`config.mk`:
```
export PLATFORM = ihp-sg13g2
export DESIGN_NAME = ip_hdr_assembler_pipe_out
export DESIGN_NICKNAME = d
export VERILOG_FILES = /design/src/rtl/ip_hdr_assembler_pipe_out.sv
export SDC_FILE = /design/constraint.sdc
export NUM_CORES = 1
export LEC_CHECK = 0
export ABC_AREA = 1
export ABC_CLOCK_PERIOD_IN_PS = 6700
export BUFFER_PORTS_ARGS = -buffer_cell sg13g2_buf_2
export CAP_MARGIN = 20
export CELL_PAD_IN_SITES_DETAIL_PLACEMENT = 0
export CELL_PAD_IN_SITES_GLOBAL_PLACEMENT = 1
export CORE_AREA = 25 25 360 363
export CTS_BUF_LIST = sg13g2_buf_4 sg13g2_buf_8
export DETAILED_ROUTE_END_ITERATION = 6
export DIE_AREA = 0 0 385 388
export PLACE_DENSITY = 0.71
export SLEW_MARGIN = 5
export SYNTH_ARGS = -nofsm -noshare
export SYNTH_HDL_FRONTEND = slang
export SYNTH_SLANG_ARGS = --single-unit
```
`constraint.sdc`:
```
create_clock -name clk -period 6.7 [get_ports clk]
set_input_delay 1.005 -clock clk [delete_from_list [all_inputs] [get_ports clk]]
set_output_delay 1.005 -clock clk [all_outputs]
set_load 0.05 [all_outputs]
```
`src/rtl/ip_hdr_assembler_pipe_out.sv`:
```
// rtl/ip_hdr_assembler_pipe_out.sv - emits one checksummed IPv4 header, then that packet's payload beats
// Payload beats are forwarded without modification. The payload length is checked against the tot_len field of the header.
module ip_hdr_assembler_pipe_out #(
   parameter int DATA_W              = 256,
   parameter int KEEP_W              = DATA_W/8,
   parameter int IP_HDR_W            = 160,
   parameter int TOT_LEN_W           = 16,
   parameter int TS_W                = 64,
   parameter int MAC_INTERFACE_W     = 256,
   parameter int MAC_INTERFACE_BYTES = MAC_INTERFACE_W/8,
   parameter int MAC_PADBYTES_W      = $clog2(MAC_INTERFACE_BYTES),
   parameter int FIFO_W              = MAC_INTERFACE_W + MAC_PADBYTES_W + 1
) (
   input  logic                       clk,
   input  logic                       rst,
   input  logic                       chksum_out_resp_val,
   input  logic [DATA_W-1:0]          chksum_out_resp_data,
   input  logic [KEEP_W-1:0]          chksum_out_resp_keep,
   input  logic [TS_W-1:0]            chksum_out_resp_user,
   input  logic                       chksum_out_resp_last,
   output logic                       out_chksum_resp_rdy,
   output logic                       out_data_fifo_rd_req,
   input  logic [FIFO_W-1:0]          data_fifo_out_rd_data,
   input  logic                       data_fifo_out_empty,
   output logic                       assembler_dst_hdr_val,
   output logic [IP_HDR_W-1:0]        assembler_dst_ip_hdr,
   output logic [TS_W-1:0]            assembler_dst_timestamp,
   input  logic                       dst_assembler_hdr_rdy,
   output logic                       assembler_dst_data_val,
   output logic [MAC_INTERFACE_W-1:0] assembler_dst_data,
   output logic                       assembler_dst_data_last,
   output logic [MAC_PADBYTES_W-1:0]  assembler_dst_data_padbytes,
   input  logic                       dst_assembler_data_rdy,
   output logic                       assembler_len_err,
   output logic                       assembler_resp_last_err
);

   localparam int CNT_W        = TOT_LEN_W + 1;
   localparam int IP_HDR_BYTES = IP_HDR_W/8;

   typedef enum logic [1:0] {HDR_WAIT, HDR_OUT, DATA_OUT} state_t;

   state_t                r_state;
   logic [IP_HDR_W-1:0]   r_hdr;
   logic [TS_W-1:0]       r_ts;
   logic [CNT_W-1:0]      r_byte_cnt;
   logic                  r_len_err;
   logic                  r_last_err;

   logic                       w_in_wait;
   logic                       w_in_hdr;
   logic                       w_in_data;
   logic                       w_data_hs;
   logic                       w_beat_last;
   logic [MAC_PADBYTES_W-1:0]  w_beat_pad;
   logic [MAC_INTERFACE_W-1:0] w_beat_data;
   logic [CNT_W-1:0]           w_beat_bytes;
   logic [CNT_W:0]             w_cnt_inc;
   logic [CNT_W-1:0]           w_cnt_next;
   logic [CNT_W:0]             w_pkt_sum;
   logic [TOT_LEN_W-1:0]       w_tot_len;
   logic [TOT_LEN_W-1:0]       w_exp_len;
   logic                       w_len_bad;
   logic                       w_unused;

   // The FIFO word is packed as {data, padbytes, last}, with last in bit 0.
   assign w_beat_last = data_fifo_out_rd_data[0];
   assign w_beat_pad  = data_fifo_out_rd_data[MAC_PADBYTES_W:1];
   assign w_beat_data = data_fifo_out_rd_data[FIFO_W-1 -: MAC_INTERFACE_W];

   assign w_in_wait = (r_state == HDR_WAIT);
   assign w_in_hdr  = (r_state == HDR_OUT);
   assign w_in_data = (r_state == DATA_OUT);
   assign w_data_hs = w_in_data & ~data_fifo_out_empty & dst_assembler_data_rdy;

   assign w_cnt_inc  = {1'b0, r_byte_cnt} + (CNT_W+1)'(MAC_INTERFACE_BYTES);
   assign w_cnt_next = w_cnt_inc[CNT_W] ? '1 : w_cnt_inc[CNT_W-1:0];

   // The sum is widened by one bit, so a saturated count can never compare equal by wrapping.
   assign w_beat_bytes = CNT_W'(MAC_INTERFACE_BYTES) - CNT_W'(w_beat_pad);
   assign w_pkt_sum    = {1'b0, r_byte_cnt} + {1'b0, w_beat_bytes};
   assign w_tot_len    = r_hdr[IP_HDR_W-17 -: TOT_LEN_W];
   assign w_exp_len    = w_tot_len - TOT_LEN_W'(IP_HDR_BYTES);
   assign w_len_bad    = (w_pkt_sum != (CNT_W+1)'(w_exp_len));

   assign w_unused = ^{chksum_out_resp_keep, chksum_out_resp_data[DATA_W-IP_HDR_W-1:0]};

   always_ff @(posedge clk or posedge rst) begin
      if (rst) begin
         r_state    <= HDR_WAIT;
         r_hdr      <= '0;
         r_ts       <= '0;
         r_byte_cnt <= '0;
         r_len_err  <= 1'b0;
         r_last_err <= 1'b0;
      end else begin
         case (r_state)
            HDR_WAIT: begin
               if (chksum_out_resp_val) begin
                  r_hdr      <= chksum_out_resp_data[DATA_W-1 -: IP_HDR_W];
                  r_ts       <= chksum_out_resp_user;
                  r_byte_cnt <= '0;
                  if (!chksum_out_resp_last) r_last_err <= 1'b1;
                  r_state    <= HDR_OUT;
               end
            end
            HDR_OUT: begin
               if (dst_assembler_hdr_rdy) r_state <= DATA_OUT;
            end
            DATA_OUT: begin
               if (w_data_hs) begin
                  if (w_beat_last) begin
                     if (w_len_bad) r_len_err <= 1'b1;
                     r_state <= HDR_WAIT;
                  end else begin
                     r_byte_cnt <= w_cnt_next;
                  end
               end
            end
            default: r_state <= HDR_WAIT;
         endcase
      end
   end

   assign out_chksum_resp_rdy         = w_in_wait;
   assign assembler_dst_hdr_val       = w_in_hdr;
   assign assembler_dst_ip_hdr        = w_in_hdr ? r_hdr : '0;
   assign assembler_dst_timestamp     = w_in_hdr ? r_ts : '0;
   assign assembler_dst_data_val      = w_in_data & ~data_fifo_out_empty;
   assign out_data_fifo_rd_req        = w_data_hs;
   assign assembler_dst_data          = w_in_data ? w_beat_data : '0;
   assign assembler_dst_data_last     = w_in_data & w_beat_last;
   assign assembler_dst_data_padbytes = w_in_data ? w_beat_pad : '0;
   assign assembler_len_err           = r_len_err;
   assign assembler_resp_last_err     = r_last_err;

endmodule

```
`ihp-sg13g2_excerpts/config.mk`:
```
# Excerpt of ihp-sg13g2/config.mk
# The design's config.mk overrides what is set with ?=.
export DONT_USE_CELLS += \
sg13g2_lgcp_1 \
sg13g2_sighold \
sg13g2_slgcp_1 \
sg13g2_dfrbp_2
export MIN_ROUTING_LAYER    ?= Metal2
export MAX_ROUTING_LAYER    ?= Metal5
```
`ihp-sg13g2_excerpts/tech.lef`:
```
# Excerpt of ihp-sg13g2/lef/sg13g2_tech.lef
LAYER Metal1
  TYPE ROUTING ;
  DIRECTION HORIZONTAL ;
  PITCH 0.42 ;
  WIDTH 0.16 ;
END Metal1
LAYER Metal2
  TYPE ROUTING ;
  DIRECTION VERTICAL ;
  PITCH 0.48 ;
  WIDTH 0.20 ;
END Metal2
LAYER Metal3
  TYPE ROUTING ;
  DIRECTION HORIZONTAL ;
  PITCH 0.42 ;
  WIDTH 0.20 ;
END Metal3
LAYER Metal4
  TYPE ROUTING ;
  DIRECTION VERTICAL ;
  PITCH 0.48 ;
  WIDTH 0.20 ;
END Metal4
LAYER Metal5
  TYPE ROUTING ;
  DIRECTION HORIZONTAL ;
  PITCH 0.42 ;
  WIDTH 0.20 ;
END Metal5
# Excerpt of ihp-sg13g2/lef/sg13g2_stdcell.lef
SITE CoreSite
  CLASS CORE ;
  SIZE 0.48 BY 3.78 ;
END CoreSite
```
`ihp-sg13g2_excerpts/setRC.tcl`:
```
# Excerpt of ihp-sg13g2/setRC.tcl
# kohm/um and pF/um, for estimates until the routed wires are extracted.
set_layer_rc -layer Metal2 -resistance 2.53519E-03 -capacitance 1.69121E-04
set_layer_rc -layer Metal3 -resistance 1.54329E-03 -capacitance 1.82832E-04
set_layer_rc -layer Metal4 -resistance 6.31424E-04 -capacitance 1.66454E-04
set_layer_rc -layer Metal5 -resistance 6.84051E-04 -capacitance 8.57431E-05
set_wire_rc -signal -resistance 2.07259E-03 -capacitance 1.73072E-04
set_wire_rc -clock -resistance 2.48603E-03 -capacitance 1.44812E-04
```
`ihp-sg13g2_excerpts/cells.lib`:
```
/* An excerpt, not the whole library; the values are those that the flow read. Cells: for some kinds
   of gate, the type with the most total area after synthesis of run 1. Some cells of the worst
   setup path after layout of run 1 are included. Delay tables are given for some arcs of that path,
   cut to the rows and columns near its slews and loads. Everything else is left out. */
/* ihp-sg13g2/lib/sg13g2_stdcell_typ_1p20V_25C.lib */
library (sg13g2_stdcell_typ_1p20V_25C) {
  delay_model : table_lookup;
  capacitive_load_unit (1,pf);
  leakage_power_unit : "1pW";
  time_unit : "1ns";
  voltage_unit : "1V";
  nom_temperature : 25;
  nom_voltage : 1.2;
  operating_conditions (sg13g2_stdcell_typ_1p20V_25C) {
    process : 1;
    temperature : 25;
    voltage : 1.2;
  }
  lu_table_template (TIMING_DELAY_7x7ds1) {
    variable_1 : input_net_transition;
    variable_2 : total_output_net_capacitance;
  }
  cell (sg13g2_a21oi_1) {
    area : 9.072;
    cell_leakage_power : 114.477;
    pin (Y) {
      direction : "output";
      function : "!((A1*A2)+B1)";
    }
    pin (A1) {
      direction : "input";
      capacitance : 0.00301392;
    }
    pin (A2) {
      direction : "input";
      capacitance : 0.00304949;
    }
    pin (B1) {
      direction : "input";
      capacitance : 0.00287829;
    }
  }
  cell (sg13g2_buf_1) {
    area : 7.2576;
    pin (X) {
      direction : "output";
      function : "A";
      timing () {
        related_pin : "A";
        timing_sense : positive_unate;
        timing_type : combinational;
        cell_rise (TIMING_DELAY_7x7ds1) {
          index_1 ("0.0186, 0.0966, 0.174");
          index_2 ("0.001, 0.0234, 0.039");
          values ( \
            "0.0497009, 0.115315, 0.158891", \
            "0.0829743, 0.149228, 0.192875", \
            "0.103788, 0.170779, 0.214343" \
          );
        }
      }
    }
    pin (A) {
      direction : "input";
      capacitance : 0.00226339;
    }
  }
  cell (sg13g2_buf_2) {
    area : 9.072;
    pin (X) {
      direction : "output";
      function : "A";
      timing () {
        related_pin : "A";
        timing_sense : positive_unate;
        timing_type : combinational;
        cell_fall (TIMING_DELAY_7x7ds1) {
          index_1 ("0.0186, 0.0966");
          index_2 ("0.001, 0.0468, 0.078, 0.1296");
          values ( \
            "0.0610477, 0.122568, 0.157706, 0.215185", \
            "0.0973287, 0.160149, 0.195372, 0.252816" \
          );
        }
      }
    }
    pin (A) {
      direction : "input";
      capacitance : 0.00261926;
    }
  }
  cell (sg13g2_dfrbpq_1) {
    area : 48.9888;
    cell_leakage_power : 510.516;
    pin (Q) {
      direction : "output";
      function : "IQ";
      timing () {
        related_pin : "CLK";
        timing_sense : non_unate;
        timing_type : rising_edge;
        cell_fall (TIMING_DELAY_7x7ds1) {
          index_1 ("0.0186, 0.0966");
          index_2 ("0.001, 0.0234, 0.039, 0.0648");
          values ( \
            "0.154285, 0.209118, 0.243731, 0.300859", \
            "0.191894, 0.246853, 0.281603, 0.338701" \
          );
        }
      }
    }
    pin (CLK) {
      direction : "input";
      capacitance : 0.00276968;
    }
    pin (D) {
      direction : "input";
      capacitance : 0.00141962;
    }
    pin (RESET_B) {
      direction : "input";
      capacitance : 0.00508666;
    }
    ff (IQ,IQN) {
      clear : "RESET_B'";
      clocked_on : "CLK";
      next_state : "D";
    }
  }
  cell (sg13g2_inv_1) {
    area : 5.4432;
    cell_leakage_power : 63.0032;
    pin (Y) {
      direction : "output";
      function : "!(A)";
    }
    pin (A) {
      direction : "input";
      capacitance : 0.00286745;
    }
  }
  cell (sg13g2_inv_2) {
    area : 7.2576;
    pin (Y) {
      direction : "output";
      function : "!(A)";
      timing () {
        related_pin : "A";
        timing_sense : negative_unate;
        timing_type : combinational;
        cell_rise (TIMING_DELAY_7x7ds1) {
          index_1 ("0.0186, 0.0966, 0.174");
          index_2 ("0.001, 0.0468");
          values ( \
            "0.0178818, 0.0843021", \
            "0.0336635, 0.126716", \
            "0.0413265, 0.160105" \
          );
        }
      }
    }
    pin (A) {
      direction : "input";
      capacitance : 0.00567488;
    }
  }
  cell (sg13g2_mux2_1) {
    area : 18.144;
    cell_leakage_power : 246.339;
    pin (X) {
      direction : "output";
      function : "(!S*A0)+(S*A1)";
    }
    pin (A0) {
      direction : "input";
      capacitance : 0.00278055;
    }
    pin (A1) {
      direction : "input";
      capacitance : 0.00288461;
    }
    pin (S) {
      direction : "input";
      capacitance : 0.00505031;
    }
  }
  cell (sg13g2_nor2_2) {
    area : 10.8864;
    pin (Y) {
      direction : "output";
      function : "!(A+B)";
      timing () {
        related_pin : "B";
        timing_sense : negative_unate;
        timing_type : combinational;
        cell_fall (TIMING_DELAY_7x7ds1) {
          index_1 ("0.0186, 0.0966, 0.174");
          index_2 ("0.001, 0.0234");
          values ( \
            "0.0197571, 0.0476104", \
            "0.0386333, 0.0870498", \
            "0.0485818, 0.112864" \
          );
        }
      }
    }
    pin (A) {
      direction : "input";
      capacitance : 0.00580332;
    }
    pin (B) {
      direction : "input";
      capacitance : 0.00560432;
    }
  }
  cell (sg13g2_nor2b_1) {
    area : 9.072;
    cell_leakage_power : 130.258;
    pin (Y) {
      direction : "output";
      function : "!(A+!B_N)";
      timing () {
        related_pin : "A";
        timing_sense : negative_unate;
        timing_type : combinational;
        cell_fall (TIMING_DELAY_7x7ds1) {
          index_1 ("0.0966, 0.174");
          index_2 ("0.001, 0.0234, 0.039");
          values ( \
            "0.0430792, 0.119788, 0.157283", \
            "0.0544813, 0.15415, 0.198173" \
          );
        }
      }
    }
    pin (A) {
      direction : "input";
      capacitance : 0.00292348;
    }
    pin (B_N) {
      direction : "input";
      capacitance : 0.00226593;
    }
  }
}
```
**Use of the excerpt's cells after synthesis of run 1**

Cells by type:

| library cell | count | area (um^2) |
|---|---|---|
| dfrbpq_1 | 241 | 11806.3 |
| nor2b_1 | 350 | 3175.2 |
| mux2_1 | 88 | 1596.7 |
| a21oi_1 | 150 | 1360.8 |
| inv_1 | 173 | 941.7 |
| buf_1 | 96 | 696.7 |
| nor2_2 | 6 | 65.3 |
| inv_2 | 5 | 36.3 |
| buf_2 | 1 | 9.1 |
| types not in the excerpt (17) | 467 | 3699.5 |
| total | 1577 | 23387.6 |

**Cell delays on the worst setup path of the routed design of run 1**

With extracted wires. A load is pins plus wire; the timer also models wire resistance, so a delay can differ from the table's value at that load.

- Path type: register -> output
- Clock arrival at the launching flip-flop: 0.3059 ns

Arc by arc:

| library cell | arc | edges | input wire delay (ns) | slew at the input (ns) | output load (pF) | cell delay (ns) |
|---|---|---|---|---|---|---|
| dfrbpq_1 | CLK -> Q | rise -> fall | 0.0000 | 0.0331 | 0.0286 | 0.2275 |
| inv_2 | A -> Y | fall -> rise | 0.0002 | 0.0933 | 0.0171 | 0.0652 |
| nor2_2 | B -> Y | rise -> fall | 0.0001 | 0.0531 | 0.0210 | 0.0609 |
| inv_2 | A -> Y | fall -> rise | 0.0002 | 0.0524 | 0.0372 | 0.0859 |
| buf_1 | A -> X | rise -> rise | 0.0010 | 0.0869 | 0.0367 | 0.1817 |
| buf_1 | A -> X | rise -> rise | 0.0003 | 0.1549 | 0.0269 | 0.1750 |
| buf_1 | A -> X | rise -> rise | 0.0008 | 0.1164 | 0.0354 | 0.1878 |
| buf_1 | A -> X | rise -> rise | 0.0009 | 0.1500 | 0.0370 | 0.2015 |
| buf_1 | A -> X | rise -> rise | 0.0008 | 0.1564 | 0.0362 | 0.2014 |
| buf_1 | A -> X | rise -> rise | 0.0008 | 0.1536 | 0.0356 | 0.1987 |
| buf_1 | A -> X | rise -> rise | 0.0007 | 0.1508 | 0.0241 | 0.1662 |
| buf_1 | A -> X | rise -> rise | 0.0002 | 0.1051 | 0.0178 | 0.1349 |
| buf_1 | A -> X | rise -> rise | 0.0001 | 0.0811 | 0.0203 | 0.1333 |
| buf_1 | A -> X | rise -> rise | 0.0002 | 0.0906 | 0.0234 | 0.1466 |
| nor2b_1 | A -> Y | rise -> fall | 0.0003 | 0.1020 | 0.0033 | 0.0520 |
| buf_2 | A -> X | fall -> fall | 0.0000 | 0.0333 | 0.0594 | 0.1429 |

- Data arrival time: 2.6753 ns
- Required time: 5.6950 ns
- Path slack: 3.0197 ns

==> results of run 1 <==
[Yosys cell counts, types with 4 or more instances]
cell type	count	area (um2)
dfrbpq_1	241	11810
mux2_1	88	1597
nor2b_1	350	3175
a21oi_1	150	1361
nor3_1	4	36.29
buf_1	96	696.7
nand3_1	26	235.9
o21ai_1	17	154.2
inv_1	173	941.7
nand2_2	4	43.55
nand2_1	76	551.6
nor2_1	305	2214
nor2_2	6	65.32
xnor2_1	15	217.7
inv_2	5	36.29
[state kept, by name (all words and copies together), names as in the netlist]
name,cells
r_hdr,160
r_ts,64
r_byte_cnt,13
r_state,2
assembler_len_err,1
assembler_resp_last_err,1
[where the power goes]
part / internal, mW / switching, mW
registers: 2.80 / 0.149
clock network: 0.464 / 0.385
logic: 1.14 / 2.67
[worst max-delay path, stage by stage (launching register included)]
cell	delay, ps
dfrbpq_1	230
inv_2	70
nor2_2	60
inv_2	90
buf_1	180
buf_1	170
buf_1	190
buf_1	200
buf_1	200
buf_1	200
buf_1	170
buf_1	130
buf_1	130
buf_1	150
nor2b_1	50
buf_2	140
[layer usage]
| layer | part of all wire [%] | routed length [um] |
|---|---|---|
| Metal5 | 0.029 | 33 |
| Metal4 | 5.5 | 6219 |
| Metal3 | 43 | 48310 |
| Metal2 | 52 | 58840 |
[final timing paths]
check,from,to,slack (ps),cells after the start
worst max-delay path,r_state[1]$_DFFE_PP0P_,assembler_dst_data[138],3020,15
max in group asynchronous,rst,r_byte_cnt[11]$_DFFE_PP0P_,4270,7
worst min-delay path,r_hdr[7]$_DFFE_PP0P_,r_hdr[7]$_DFFE_PP0P_,290,2
worst min register to register,r_hdr[7]$_DFFE_PP0P_,r_hdr[7]$_DFFE_PP0P_,290,2
worst max register to register,r_state[1]$_DFFE_PP0P_,r_ts[8]$_DFFE_PP0P_,4420,9
min in group asynchronous,rst,r_hdr[1]$_DFFE_PP0P_,1090,2
[cell families after synthesis]
group                     synth area share (%)
AOI/OAI and AO/OA                        6.765
xor gates and xnor gates                 1.055
buffers and inverters                    7.246
DFF                                      50.48
muxes                                    6.827
and+or+nand+nor                          27.63
[through the flow]
step | hold slack [ps] | std cells | util [%] | total power [mW] | setup WS [ps]
after detailed placement | 282.4 | 2645 | 29.25 | 6.790 | 3383
after global routing | 303.9 | 2690 | 30.15 | 7.966 | 2720
after floorplan | 266.2 | 1577 | - | 5.509 | 1412
after global placement | 277.3 | 2645 | 29.25 | 6.783 | 3391
final | 289.8 | 2691 | 30.15 | 7.608 | 3020
after CTS | 286.7 | 2690 | 30.15 | 7.649 | 3021
[area by class of cell]
class,instances,area [um2]
Antenna cell,1,5.443
Inverter,179,988.8
Multi-Input combinational cell,1060,9887
Fill cell,7865,78620
Timing Repair Buffer,1165,10240
Clock inverter,3,18.14
Sequential cell,241,11810
Clock buffer,42,990.7
==> results.tsv, run 1 <==
stage	metric	value	unit
clocking	Clock transition at path regs	30	ps
run_status	status	finished, final reports clean	
yosys	Synth Register Bits	241	
die	core area	112600	um2
detailed_routing	routed wire length	113.4	mm
die	height of the die	388	um
die	IO Pins	1113	
pwr	Leak	5073	nW
final_layout	most frequent cells in the layout	984 x buf_2, 350 x nor2b_1, 305 x nor2_1	
final_layout	Final nets	3308	
final_layout	most common cell after layout, fill and taps aside	buf_2	
yosys	Synth Net Count	2198	
detailed_routing	drt first-iter violations	823	
yosys	Synth Instances	1577	
worst_setup_path	Setup CP Type	reg2out	
global_route	largest net degree at the start of global routing	9	
detailed_routing	Routed Antenna Nets	0	
yosys	synth warn	1	
clocking	# Post-CTS Setup Buffers	0	
sta	unrepaired setup endpoints after global routing	false	
clocking	CTS tree	built	
clocking	# hold bufs at CTS	0	
sta	Final setup viols	0	
detailed_routing	post-DR wirelength/cell	42.14	um
sta	Slew Limit Fails	0	
clocking	Root Buffer	buf_8	
die	Die Wd	385	um
worst_setup_path	CP required	5690	ps
worst_hold_path	HP Class	reg2reg	
pwr	PwrDens	224.2	nW/um2
sta	final hold vios	0	
detailed_routing	DRC Markers	0	
sta	max-fanout violation count	0	
detailed_routing	vias per cell	5.274	
die	row cnt	89	
placement	Placed Instance Area	32920	um2
yosys	synth unique cells	26	
sta	Final period util	54.93	%
die	tap cells	0	
final_layout	Area growth syn-to-layout	45.10	%
clocking	clock sink count	241	
sta	slew of the pin with the lowest slew margin	333.5	ps
global_route	GRT Metal4 Usage	1.658	%
yosys	synthesized area per cell	14.83	um2
global_route	Metal2 global-route usage	22.71	%
global_route	antenna violations before repair	2	
global_route	GR Util All Layers	9.384	%
placement	post-detail-place hpwl	102.2	mm
die	Initial Util	20.78	%
die	Die Area	149400	um2
final_layout	Final Instance Area	33940	um2
global_route	gr ovfl total	0	
pwr	VDD IR-drop max	0.002342	V
clocking	depth of the CTS H-tree	3	
detailed_routing	drt first pass iters	6	
detailed_routing	Vias	14190	
clocking	Num CTS Buffers	40	
sta	Worst Clk Skew	12.91	ps
clocking	Resize count post-CTS	0	
final_layout	ratio of cells with drive above 1 in the final layout	38.88	%
sta	maximum clock frequency	271.7	MHz
global_route	GR Util Metal3	14.21	%
yosys	Cell Area, Synth	23390	um2
yosys	sequential fraction of the synthesis area	50.48	%
sta	Max-slew headroom	86.70	%
sta	post-route minimum period	3680	ps
worst_setup_path	critical path fanouts, max	8	
placement	Final GP Congestion	0.7513	
flow_run	max-cap violations	0	
clocking	Worst-Skew Late Latency	310	ps
yosys	Primary FF master, synth	dfrbpq_1	
worst_setup_path	Worst Path Arrival	2680	ps
worst_setup_path	CP Launch Type	flip-flop	
placement	IO buf count	984	
clocking	CTS Buffer Depth	3	
sta	TNS Setup	0	ps
global_route	vias in the first global route	14810	
worst_setup_path	Setup crit end kind	output pin	
global_route	Top Usage Layer GRT	Metal2	
global_route	first-pass GRT wire length	145.9	mm
No activity file was read; power rests on OpenSTA's default activity.
==> run 2, diff against run 1 <==
ABC_CLOCK_PERIOD_IN_PS = 3500   (was 6700)
clock period = 3.5 ns   (was 6.7 ns; I/O delays follow)
==> run 2 against run 1 <==
  * Flip-flop and latch count stayed put
  * Non-clock buffer count up 6
  * Count of clock-buffer cells in the layout fell by 1
  * Largest cell class unchanged
==> results.tsv, run 2 (synthesis gave the netlist of run 1 again) <==
stage	metric	value	unit	change
pwr	Pint	8.421	mW	was 4.404 mW
final_layout	Area growth syn-to-layout	45.24	%	was 45.10%
detailed_routing	DRC Markers	0		unchanged
placement	post-detail-place hpwl	98.67	mm	was 102.2 mm
clocking	Worst-Skew Late Latency	310	ps	about the same
sta	max-fanout violation count	0		unchanged
die	IO Pins	1113		unchanged
sta	maximum clock frequency	385.6	MHz	
final_layout	biggest regs	r_hdr x160, r_ts x64, r_byte_cnt x13		unchanged
clocking	# Post-CTS Setup Buffers	0		unchanged
pwr	P_sw	6.086	mW	was 3.200 mW
worst_setup_path	Setup crit end kind	output pin		unchanged
detailed_routing	post-DR wirelength/cell	40.86	um	was 42.14 um
sta	Max-slew headroom	75.75	%	was 86.70%
sta	slew of the pin with the lowest slew margin	608.0	ps	was 333.5 ps
detailed_routing	drt first pass iters	4		was 6
pwr	Clk network pwr share	11.1	%	was 11.2%
clocking	Root Buffer	buf_8		unchanged
sta	final hold vios	0		unchanged
sta	post-route minimum period	2593	ps	
sta	Final WS setup	906.5	ps	was 3020 ps
worst_setup_path	Setup CP Type	reg2out		unchanged
worst_setup_path	crit-path leading delay family	buffers and inverters		unchanged
detailed_routing	drt first-iter violations	916		was 823
worst_setup_path	crit path cell chain	inv_2, nor2_2, inv_2, buf_1, buf_1, buf_1, buf_1, buf_1, buf_1, nor2b_1, buf_2		was inv_2, nor2_2, inv_2, buf_1, buf_1, buf_1, buf_1, buf_1, buf_1, buf_1, buf_1, buf_1, buf_1, nor2b_1, buf_2
clocking	CTS tree	built		unchanged
final_layout	Top reg by flops	r_hdr		unchanged
worst_setup_path	Worst Path Arrival	2070	ps	was 2680 ps
global_route	gr ovfl total	0		unchanged
run_status	status	finished, final reports clean		unchanged
worst_setup_path	CP peak stage delay	250	ps	was 230 ps
detailed_routing	Vias	14090		was 14190
placement	Final GP Congestion	0.7509		was 0.7513
pwr	Seq pwr share	38.9	%	was 38.8%
worst_hold_path	HP Class	reg2reg		unchanged
clocking	Resize count post-CTS	0		unchanged
clocking	# hold bufs at CTS	0		unchanged
detailed_routing	Metal2 wire length	57.32	mm	was 58.84 mm
pwr	portion of total power attributed to combinational logic	49.9	%	was 50.0%
final_layout	antenna cell count	0		was 1
global_route	vias in the first global route	14670		was 14810
pwr	VDD IR-drop max	0.005979	V	was 0.002342 V
sta	Final period util	74.10	%	
worst_setup_path	CP Launch Type	flip-flop		unchanged
sta	Final setup viols	0		unchanged
placement	pre-CTS setup slack	1216	ps	was 3383 ps
final_layout	Final nets	3314		was 3308
die	Die Area	149400	um2	unchanged
global_route	largest net degree at the start of global routing	9		unchanged
clocking	Num CTS Buffers	40		unchanged
worst_setup_path	CP required	2970	ps	was 5690 ps
clocking	clock sink count	241		unchanged
detailed_routing	vias per cell	5.229		was 5.274
clocking	depth of the CTS H-tree	3		unchanged
sta	Worst Clk Skew	13.76	ps	was 12.91 ps
pwr	PwrDens	427.2	nW/um2	was 224.2 nW/um2
detailed_routing	Routed Antenna Nets	0		unchanged
detailed_routing	routed length on Metal4	4.569	mm	was 6.219 mm
placement	IO buf count	984		unchanged
die	row cnt	89		unchanged
die	tap cells	0		unchanged
worst_setup_path	WP buf/inv	9		was 13
sta	unrepaired setup endpoints after global routing	false		unchanged
sta	Slew Limit Fails	0		unchanged
clocking	CTS Buffer Depth	3		unchanged
pwr	Leak	5081	nW	was 5073 nW
clocking	Clock transition at path regs	40	ps	was 30 ps
final_layout	max FFs per register	160		unchanged
worst_setup_path	Worst path slowest cell	dfrbpq_1		unchanged
global_route	GR Util All Layers	9.126	%	was 9.384%
sta	worst hold slack	288.6	ps	was 289.8 ps
worst_setup_path	cell repeated most along the worst path	buf_1		unchanged
final_layout	most common cell after layout, fill and taps aside	buf_2		unchanged
die	height of the die	388	um	unchanged
final_layout	ratio of cells with drive above 1 in the final layout	38.90	%	was 38.88%
global_route	antenna violations before repair	2		unchanged
die	core area	112600	um2	unchanged
flow_run	max-cap violations	0		unchanged
detailed_routing	Metal3 routed WL	48.15	mm	was 48.31 mm
global_route	first-pass GRT wire length	142.7	mm	was 145.9 mm
worst_setup_path	critical path fanouts, max	8		unchanged
pwr	Net Sw Frac	41.93	%	was 42.05%
final_layout	most frequent cells in the layout	985 x buf_2, 350 x nor2b_1, 305 x nor2_1		was 984 x buf_2, 350 x nor2b_1, 305 x nor2_1
detailed_routing	routed wire length	110.1	mm	was 113.4 mm
die	Initial Util	20.78	%	unchanged
die	Die Wd	385	um	unchanged
sta	TNS Setup	0	ps	unchanged
==> run 2: changes by cell type in the layout (fill, tap and decap cells not counted) <==
cell,before,now
antennanp,1,0
buf_1,181,185
buf_2,984,985
buf_4,0,1
buf_8,42,41
inv_1,175,173
inv_8,0,1
==> run 2: power by group through the flow <==
stage / Clock, mW / Sequential (mW) / Combinational, mW
2_1_floorplan: 0 / 5.62 / 4.89
3_3_place_gp: 0 / 5.67 / 7.30
3_5_place_dp: 0 / 5.69 / 7.29
4_1_cts: 1.66 / 5.66 / 7.31
5_1_grt: 1.76 / 5.73 / 7.74
6_report: 1.62 / 5.65 / 7.25
==> run 2: worst min-delay path: stages, from the launching register on <==
cell      delay [ps]
dfrbpq_1         170
inv_1             40
a21oi_1           50
==> run 2: area by class of cell <==
class	instances	area, um2
clock buffers	41	967.1
clock inverters	2	23.59
fillers	7807	78590
inverters	179	990.7
multi-input cells	1060	9887
flip-flops and latches	241	11810
repair buffers	1171	10290
==> run 2: final timing paths <==
path                       slack [ps]                         to              startpoint  cells past startpoint
max                               910    assembler_dst_data[100]  r_state[1]$_DFFE_PP0P_                     11
min                               290      r_hdr[55]$_DFFE_PP0P_   r_hdr[55]$_DFFE_PP0P_                      2
max reg2reg                      1510  r_byte_cnt[8]$_DFFE_PP0P_  r_state[1]$_DFFE_PP0P_                     14
min reg2reg                       290      r_hdr[55]$_DFFE_PP0P_   r_hdr[55]$_DFFE_PP0P_                      2
max in group asynchronous        2070     r_hdr[135]$_DFFE_PP0P_                     rst                      6
min in group asynchronous         500     r_hdr[155]$_DFFE_PP0P_                     rst                      2
==> run 2: per-layer routing <==
metal | share of wire [%] | track usage (%)
Metal3 | 44 | 14.22
Metal2 | 52 | 22.24
Metal5 | 0.033 | 0
Metal4 | 4.2 | 0.9550
==> run 2: per-stage QoR <==
step / total power [mW] / util (%) / area [um2] / std cells
global placement: 12.97 / 29.30 / 32980 / 2651
finish: 14.51 / 30.18 / 33970 / 2694
floorplan: 10.51 / - / 23390 / 1577
detailed placement: 12.98 / 29.30 / 32980 / 2651
CTS: 14.62 / 30.18 / 33970 / 2694
global route: 15.23 / 30.18 / 33970 / 2694
